===== src/rtl/wb_sram_pkg.sv =====
// Shared types and defaults for the Wishbone bridges in front of the 32x512 OpenRAM macro.
package wb_sram_pkg;

  typedef enum logic [1:0] {
    IDLE    = 2'd0,
    RD_WAIT = 2'd1,
    ACK     = 2'd2
  } state_t;

  localparam int          SRAM_ADDR_WIDTH = 9;
  localparam int          SRAM_DATA_WIDTH = 32;
  localparam int          SRAM_NUM_WMASKS = 4;
  localparam logic [31:0] SRAM_BASE_ADDR  = 32'h3000_0000;

endpackage


===== src/rtl/wb_sram_port0_bridge_if.sv =====
// Wishbone slave signals plus macro port-0 pins; slave = bridge side, master = bus/macro side.
interface wb_sram_port0_bridge_if
  import wb_sram_pkg::*;
#(
  parameter int ADDR_WIDTH = SRAM_ADDR_WIDTH,
  parameter int DATA_WIDTH = SRAM_DATA_WIDTH,
  parameter int NUM_WMASKS = SRAM_NUM_WMASKS
);
  logic                  wbs_cyc_i;
  logic                  wbs_stb_i;
  logic                  wbs_we_i;
  logic [NUM_WMASKS-1:0] wbs_sel_i;
  logic [31:0]           wbs_adr_i;
  logic [DATA_WIDTH-1:0] wbs_dat_i;
  logic                  wbs_ack_o;
  logic                  wbs_err_o;
  logic [DATA_WIDTH-1:0] wbs_dat_o;

  logic                  sram_csb0;
  logic                  sram_web0;
  logic [NUM_WMASKS-1:0] sram_wmask0;
  logic [ADDR_WIDTH-1:0] sram_addr0;
  logic [DATA_WIDTH-1:0] sram_din0;
  logic [DATA_WIDTH-1:0] sram_dout0;

  modport slave (
    input  wbs_cyc_i, wbs_stb_i, wbs_we_i, wbs_sel_i, wbs_adr_i, wbs_dat_i, sram_dout0,
    output wbs_ack_o, wbs_err_o, wbs_dat_o,
    output sram_csb0, sram_web0, sram_wmask0, sram_addr0, sram_din0
  );

  modport master (
    output wbs_cyc_i, wbs_stb_i, wbs_we_i, wbs_sel_i, wbs_adr_i, wbs_dat_i, sram_dout0,
    input  wbs_ack_o, wbs_err_o, wbs_dat_o,
    input  sram_csb0, sram_web0, sram_wmask0, sram_addr0, sram_din0
  );

endinterface


===== src/rtl/wb_sram_addr_decode.sv =====
// Combinational window decode for a 32-bit byte address: hit, word address, misalign, 64 KiB guard.
module wb_sram_addr_decode
  import wb_sram_pkg::*;
#(
  parameter logic [31:0] BASE_ADDR  = SRAM_BASE_ADDR,
  parameter int          ADDR_WIDTH = SRAM_ADDR_WIDTH
) (
  input  logic [31:0]           adr,
  output logic                  hit,
  output logic [ADDR_WIDTH-1:0] word_addr,
  output logic                  misalign,
  output logic                  in_guard
);

  assign hit       = (adr[31:ADDR_WIDTH+2] == BASE_ADDR[31:ADDR_WIDTH+2]);
  assign word_addr = adr[ADDR_WIDTH+1:2];
  assign misalign  = |adr[1:0];
  assign in_guard  = (adr[31:16] == BASE_ADDR[31:16]);

endmodule


===== src/rtl/wb_sram_port0_bridge.sv =====
// Wishbone B4 classic slave driving port 0 of sky130_sram_2kbyte_1rw1r_32x512_8.
// Optional WB_SRAM_BRIDGE_ERR_EN: err on guard-window misses and misaligned accesses.
//
// state   | meaning
// IDLE    | accepting a new request; macro pins follow the bus
// RD_WAIT | read captured by macro, waiting for negedge-valid dout
// ACK     | ack (or err) high for this single cycle; macro deselected
module wb_sram_port0_bridge
  import wb_sram_pkg::*;
#(
  parameter logic [31:0] BASE_ADDR  = SRAM_BASE_ADDR,
  parameter int          ADDR_WIDTH = SRAM_ADDR_WIDTH,
  parameter int          DATA_WIDTH = SRAM_DATA_WIDTH,
  parameter int          NUM_WMASKS = SRAM_NUM_WMASKS
) (
  input logic                   wb_clk_i,
  input logic                   wb_rst_i,
  wb_sram_port0_bridge_if.slave bus
);

  logic                  hit;
  logic                  misalign;
  logic                  in_guard;
  logic [ADDR_WIDTH-1:0] word_addr;

  state_t                state_q, state_d;
  logic                  ack_q, ack_d;
  logic                  err_q, err_d;
  logic [DATA_WIDTH-1:0] dat_q, dat_d;

  logic                  stb_idle;
  logic                  req;
  logic                  err_req;

  wb_sram_addr_decode #(
    .BASE_ADDR  (BASE_ADDR),
    .ADDR_WIDTH (ADDR_WIDTH)
  ) u_decode (
    .adr       (bus.wbs_adr_i),
    .hit       (hit),
    .word_addr (word_addr),
    .misalign  (misalign),
    .in_guard  (in_guard)
  );

  // Gating with reset keeps the macro deselected while reset is held, even if the bus is busy.
  assign stb_idle = bus.wbs_cyc_i & bus.wbs_stb_i & (state_q == IDLE) & ~wb_rst_i;

`ifdef WB_SRAM_BRIDGE_ERR_EN
  assign req     = stb_idle & hit & ~misalign;
  assign err_req = stb_idle & ((in_guard & ~hit) | (hit & misalign));
`else
  logic unused_err_decode;
  assign unused_err_decode = misalign ^ in_guard;
  assign req     = stb_idle & hit;
  assign err_req = 1'b0;
`endif

  assign bus.sram_csb0   = ~req;
  assign bus.sram_web0   = ~(req & bus.wbs_we_i);
  assign bus.sram_wmask0 = (req & bus.wbs_we_i) ? bus.wbs_sel_i : '0;
  assign bus.sram_addr0  = word_addr;
  assign bus.sram_din0   = bus.wbs_dat_i;

  assign bus.wbs_ack_o = ack_q;
  assign bus.wbs_err_o = err_q;
  assign bus.wbs_dat_o = dat_q;

  always_ff @(posedge wb_clk_i or posedge wb_rst_i) begin
    if (wb_rst_i) begin
      state_q <= IDLE;
      ack_q   <= 1'b0;
      err_q   <= 1'b0;
      dat_q   <= '0;
    end else begin
      state_q <= state_d;
      ack_q   <= ack_d;
      err_q   <= err_d;
      dat_q   <= dat_d;
    end
  end

  always_comb begin
    state_d = state_q;
    ack_d   = 1'b0;
    err_d   = 1'b0;
    dat_d   = dat_q;
    case (state_q)
      IDLE: begin
        if (req) begin
          if (bus.wbs_we_i) begin
            state_d = ACK;
            ack_d   = 1'b1;
          end else begin
            state_d = RD_WAIT;
          end
        end else if (err_req) begin
          state_d = ACK;
          err_d   = 1'b1;
        end
      end
      RD_WAIT: begin
        // Dropping cyc here abandons the read; the captured macro read is simply ignored.
        if (bus.wbs_cyc_i) begin
          dat_d   = bus.sram_dout0;
          ack_d   = 1'b1;
          state_d = ACK;
        end else begin
          state_d = IDLE;
        end
      end
      ACK:     state_d = IDLE;
      default: state_d = IDLE;
    endcase
  end

endmodule


===== src/flat_wrapper.sv =====
// flat-port wrapper written by rule: the top's interface ports become plain ports
module wb_sram_port0_bridge_flat import wb_sram_pkg::*;
#(
  parameter logic [31:0] BASE_ADDR  = SRAM_BASE_ADDR,
  parameter int          ADDR_WIDTH = SRAM_ADDR_WIDTH,
  parameter int          DATA_WIDTH = SRAM_DATA_WIDTH,
  parameter int          NUM_WMASKS = SRAM_NUM_WMASKS
)
  (wb_clk_i, wb_rst_i, bus_wbs_cyc_i, bus_wbs_stb_i, bus_wbs_we_i, bus_wbs_sel_i, bus_wbs_adr_i, bus_wbs_dat_i, bus_sram_dout0, bus_wbs_ack_o, bus_wbs_err_o, bus_wbs_dat_o, bus_sram_csb0, bus_sram_web0, bus_sram_wmask0, bus_sram_addr0, bus_sram_din0);
  wb_sram_port0_bridge_if #(.ADDR_WIDTH(ADDR_WIDTH), .DATA_WIDTH(DATA_WIDTH), .NUM_WMASKS(NUM_WMASKS)) bus_i ();
  input logic wb_clk_i;
  input logic wb_rst_i;
  input wire logic [$bits(bus_i.wbs_cyc_i)-1:0] bus_wbs_cyc_i;
  input wire logic [$bits(bus_i.wbs_stb_i)-1:0] bus_wbs_stb_i;
  input wire logic [$bits(bus_i.wbs_we_i)-1:0] bus_wbs_we_i;
  input wire logic [$bits(bus_i.wbs_sel_i)-1:0] bus_wbs_sel_i;
  input wire logic [$bits(bus_i.wbs_adr_i)-1:0] bus_wbs_adr_i;
  input wire logic [$bits(bus_i.wbs_dat_i)-1:0] bus_wbs_dat_i;
  input wire logic [$bits(bus_i.sram_dout0)-1:0] bus_sram_dout0;
  output wire logic [$bits(bus_i.wbs_ack_o)-1:0] bus_wbs_ack_o;
  output wire logic [$bits(bus_i.wbs_err_o)-1:0] bus_wbs_err_o;
  output wire logic [$bits(bus_i.wbs_dat_o)-1:0] bus_wbs_dat_o;
  output wire logic [$bits(bus_i.sram_csb0)-1:0] bus_sram_csb0;
  output wire logic [$bits(bus_i.sram_web0)-1:0] bus_sram_web0;
  output wire logic [$bits(bus_i.sram_wmask0)-1:0] bus_sram_wmask0;
  output wire logic [$bits(bus_i.sram_addr0)-1:0] bus_sram_addr0;
  output wire logic [$bits(bus_i.sram_din0)-1:0] bus_sram_din0;
  assign bus_i.wbs_cyc_i = bus_wbs_cyc_i;
  assign bus_i.wbs_stb_i = bus_wbs_stb_i;
  assign bus_i.wbs_we_i = bus_wbs_we_i;
  assign bus_i.wbs_sel_i = bus_wbs_sel_i;
  assign bus_i.wbs_adr_i = bus_wbs_adr_i;
  assign bus_i.wbs_dat_i = bus_wbs_dat_i;
  assign bus_i.sram_dout0 = bus_sram_dout0;
  assign bus_wbs_ack_o = bus_i.wbs_ack_o;
  assign bus_wbs_err_o = bus_i.wbs_err_o;
  assign bus_wbs_dat_o = bus_i.wbs_dat_o;
  assign bus_sram_csb0 = bus_i.sram_csb0;
  assign bus_sram_web0 = bus_i.sram_web0;
  assign bus_sram_wmask0 = bus_i.sram_wmask0;
  assign bus_sram_addr0 = bus_i.sram_addr0;
  assign bus_sram_din0 = bus_i.sram_din0;
  wb_sram_port0_bridge #(.BASE_ADDR(BASE_ADDR), .ADDR_WIDTH(ADDR_WIDTH), .DATA_WIDTH(DATA_WIDTH), .NUM_WMASKS(NUM_WMASKS)) u_core (.wb_clk_i(wb_clk_i), .wb_rst_i(wb_rst_i), .bus(bus_i));
endmodule

===== config.mk =====
export PLATFORM = ihp-sg13g2
export DESIGN_NAME = wb_sram_port0_bridge_flat
export DESIGN_NICKNAME = d
export VERILOG_FILES = /design/src/rtl/wb_sram_pkg.sv /design/src/rtl/wb_sram_port0_bridge_if.sv /design/src/rtl/wb_sram_addr_decode.sv /design/src/rtl/wb_sram_port0_bridge.sv /design/src/flat_wrapper.sv
export SDC_FILE = /design/constraint.sdc
export NUM_CORES = 1
export LEC_CHECK = 0
export BUFFER_PORTS_ARGS = -buffer_cell sg13g2_buf_2
export CAP_MARGIN = 25
export CORE_AREA = 35 35 122 125
export CTS_BUF_LIST = sg13g2_buf_8
export DETAILED_ROUTE_END_ITERATION = 8
export DIE_AREA = 0 0 157 160
export GPL_ROUTABILITY_DRIVEN = 0
export PLACE_DENSITY = 0.95
export SLEW_MARGIN = 20
export SYNTH_ARGS = -nofsm -noshare
export SYNTH_HDL_FRONTEND = slang
export SYNTH_HIERARCHICAL = 1
export SYNTH_SLANG_ARGS = --single-unit

===== constraint.sdc =====
create_clock -name wb_clk_i -period 4.9 [get_ports wb_clk_i]
set_clock_uncertainty 0.05 [all_clocks]
set_input_delay 1.225 -clock wb_clk_i [delete_from_list [all_inputs] [get_ports wb_clk_i]]
set_output_delay 1.225 -clock wb_clk_i [all_outputs]
set_load 0.05 [all_outputs]

---- Word level (Yosys, flattened, before mapping) ----
Index checks and enable logic that the tools add are counted.
cells by class
  equal/unequal tests ..................... 3
  mux-type cells .......................... 9
  bitwise gates (word level) .............. 8
  reductions and logical operators ........ 2
operators by type and width
  cell                    count
  $eq A21 B19 Y1 const B  1
  $mux W2                 3
  $and A1 B1 Y1           5
  $mux W4                 1
  $pmux W2 S2             1
  $mux W1                 3
  $not A1 Y1              3
  $eq A2 B1 Y1 const B    1
  $logic_not A2 Y1        1
  $ne A2 B1 Y1 const B    1
  $pmux W1 S2             1
  $reduce_and A2 Y1       1
storage, ports and cells
  flip-flop bits (word level) ............. 35
  input port bits ......................... 105
  output and inout port bits .............. 81
  word-level logic and storage cells ...... 25

---- Depth between registers and ports, before layout ----
  depth after elaboration ................. 6
  mapped depth ............................ 7
  depth with buffers taken out ............ 7

---- By module ----
Netlist, hierarchy kept.
modules (own cells, without submodules)
  module                instances  cells each  area an instance (µm²)  sequential area each (µm²)
  wb_sram_port0_bridge  1          120         2,835.9                 1,714.6
  wb_sram_addr_decode   1          21          208.7                   0.0

---- Worst setup path before layout ----
OpenSTA, ideal clock, no wires.
  path kind ............................... input to output
  start ................................... in bus_wbs_adr_i[20]
  end ..................................... out bus_sram_wmask0[0]
  arrival ................................. 2,204 ps
  data required time ...................... 3,625 ps
  path slack .............................. 1,421 ps
  cell stages on the path ................. 6
  path buffers ............................ 0
  path through ............................ nor4_2 -> nand4_1 -> nor4_2 -> and2_1 -> and4_1 -> and2_1
on the way
  longest elaborated chain between the ends .. 4
ends and longest elaborated chain
  element             line                        RTL
  start: declaration  flat_wrapper.sv:17          input wire logic [$bits(bus_i.wbs_adr_i)-1:0] bus_wbs_adr_i;
  $eq A21 B19 Y1      wb_sram_addr_decode.sv:15   assign hit = (adr[31:ADDR_WIDTH+2] == BASE_ADDR[31:ADDR_WIDTH+2]);
  net u_core.hit      wb_sram_port0_bridge.sv:21  logic hit;
  $and A1 B1 Y1       wb_sram_port0_bridge.sv:55  assign req = stb_idle & hit;
  $and A1 B1 Y1       wb_sram_port0_bridge.sv:61  assign bus.sram_wmask0 = (req & bus.wbs_we_i) ? bus.wbs_sel_i : '0;
  $mux W4             wb_sram_port0_bridge.sv:61
  end: declaration    flat_wrapper.sv:25          output wire logic [$bits(bus_i.sram_wmask0)-1:0] bus_sram_wmask0;
The timed path passes the listed nets, and every way through them passes these cells.

---- Final worst setup path ----
  start ................................... in bus_wbs_adr_i[20]
  end ..................................... out bus_sram_wmask0[1]
The elaborated chain is that of the path after synthesis.

==> results.toml <==
[power]
powerDensity_nw_per_um2 = 166
leakagePower_nw = 267
seq_power_share_pct = 61.8
clkPwrFrac_pct = 34.5
p_comb_share_pct = 3.7
p_sw_w = 0.0000881
p_int_w = 0.000538
ir_drop_uv = 890
netSwitchingFraction_pct = 14.1

[critical_path]
timing.rr.end = "u_core/bus.wbs_dat_o[21]"
reg2reg_depth = 7
setup.worst_path.class = "in -> out"
critPathLaunchType = "input pin"
path_max_fanout = 5
crit_required_ns = 3.62
r2r-start = "u_core/state_q[1]"
cp-end-kind = "output pin"
arrival_ns = 2.42
r2r_slack_ns = 3.40

[final_layout]
nNetsFinal = 319
final_cells = 217
drive_gt1_share_pct = 53.0
antennaDiodeCount = 0
syn_to_final_growth_pct = 24.9

[sta]
setup_ws_ns = 1.21
drv_slew = 0
fin_crit_sh_pct = 75.3
max-slew-margin-rel_pct = 91.3
fin_crit_ns = 3.69
setup_tns_ns = 0
finalHoldViolCount = 0
hold_ws_ns = 0.265
drv_fanout = 0
fmaxAchievable_ghz = 0.271
rsz0062_at_grt = "false"
worst_pin_slew_ns = 0.219
finalSetupViolCount = 0

[global_routing]
grt_pass1_vias = 1266
grt.overflow.total = 0
grt_max_degree = 9
grt_pass1_wl_um = 11500
grt.total_usage_pct = 4.58
grt_antenna_before_repair = 0

[placement]
dpl.hpwl_um = 7470
preCtsSetupSlack_ns = 1.22
dp_cells = 203
io_buffers = 100

[cts]
cts_tree = "done"
cts_resized = 0
htreeDepth = 3
cts_setup_buffers = 0
clk_path_buf_depth = 2
clock_latency_ns = 0.17
hold_buffers = 0
cts_root_buffer = "buf_8"
clk_pin_slew_worst_paths_ns = 0.02
clkSinkCount = 35
cts_buffers = 9

[drt]
drtIter0Drc = 107
num_vias = 1184
antenna_left = 0
via_per_inst = 5.46
drc = 0
wire_per_inst_um = 39.5
finalWirelength_um = 8570
firstDrtPassIters = 3

[logic_synthesis]
syn-num-nets = 244
avgSynthCellArea_um2 = 21.8
mappedNetlistArea_um2 = 3030
yosys_warnings = 5
synthCells = 139

[min_path]
hold_class = "reg -> reg"
min_path_cells = 1
worstHoldEndpoint = "u_core/bus.wbs_dat_o[3]"
min-delay-start = "u_core/bus.wbs_dat_o[3]"

[floorplan]
dieHeight_um = 160
die_w_um = 157
die_area_um2 = 25100
rows = 23
core_area_um2 = 7550
start_util_pct = 40.1
taps = 0
io_pins = 186

[job]
max-cap-violations = 0

[status]
outcome = "complete, no violations"
## per-layer routing
| metal | up-vias | wire length, µm | global-route usage (%) |
|---|---|---|---|
| Metal1 | 606 | - | - |
| Metal2 | 557 | 4970 | 11.8 |
| Metal3 | 21 | 3530 | 6.83 |
| Metal4 | 0 | 64 | 0.174 |
| Metal5 | - | 0 | 0 |
## critical path: stages
cell     delay [ns]
buf_2          0.06
nor4_2         0.15
nand4_1        0.19
nor4_2         0.16
and2_1         0.12
and4_1         0.24
and2_1         0.12
buf_2          0.15
## how the worst max path moves through the flow
stage,slack (ns),startpoint,end
after floorplan,1.45,bus_wbs_adr_i[20],bus_sram_wmask0[0]
after global placement,1.26,bus_wbs_adr_i[20],bus_sram_wmask0[3]
after detailed placement,1.22,bus_wbs_adr_i[20],bus_sram_wmask0[1]
after CTS,1.22,bus_wbs_adr_i[20],bus_sram_wmask0[1]
after global routing,1.15,bus_wbs_adr_i[20],bus_sram_wmask0[1]
final,1.21,bus_wbs_adr_i[20],bus_sram_wmask0[1]
## power groups by stage
| stage | Sequential [W] | Combinational [W] | Clock, W |
|---|---|---|---|
| 2_1_floorplan | 0.000390 | 0.0000401 | 0 |
| 3_3_place_gp | 0.000390 | 0.0000220 | 0 |
| 3_5_place_dp | 0.000390 | 0.0000231 | 0 |
| 4_1_cts | 0.000387 | 0.0000233 | 0.000220 |
| 5_1_grt | 0.000386 | 0.0000249 | 0.000233 |
| 6_report | 0.000387 | 0.0000234 | 0.000216 |
## final cells by class
class | instances | area [µm²]
Inverter | 4 | 21.8
Clock inverter | 5 | 27.2
Timing Repair Buffer | 110 | 980
Fill cell | 408 | 3770
Clock buffer | 9 | 212
Sequential cell | 35 | 1710
Multi-Input combinational cell | 53 | 820
Tie cell | 1 | 7.26
## through the flow
stage | instance area [µm²] | utilization, % | total power (W)
after floorplan | 3030 | - | 0.000430
after global placement | 3540 | 46.9 | 0.000412
final | 3780 | 50.1 | 0.000626
after CTS | 3780 | 50.1 | 0.000630
after global routing | 3780 | 50.1 | 0.000644
after detailed placement | 3540 | 46.9 | 0.000413
## cells in the final DEF (no fill, tap or decap), drive strengths merged, types with 2 or more instances in the layout
master and count:
buf 119, dfrbpq 35, mux2 32, inv 9, and2 5, nor2 4
nor4 3, nand2 3, nand4 2
## registers in the layout, summed over array words and instances (netlist names)
register and cells:
u_core/state_q 2, u_core/bus.wbs_dat_o 32, u_core/bus.wbs_ack_o 1
No activity file was read; power rests on OpenSTA's default activity.
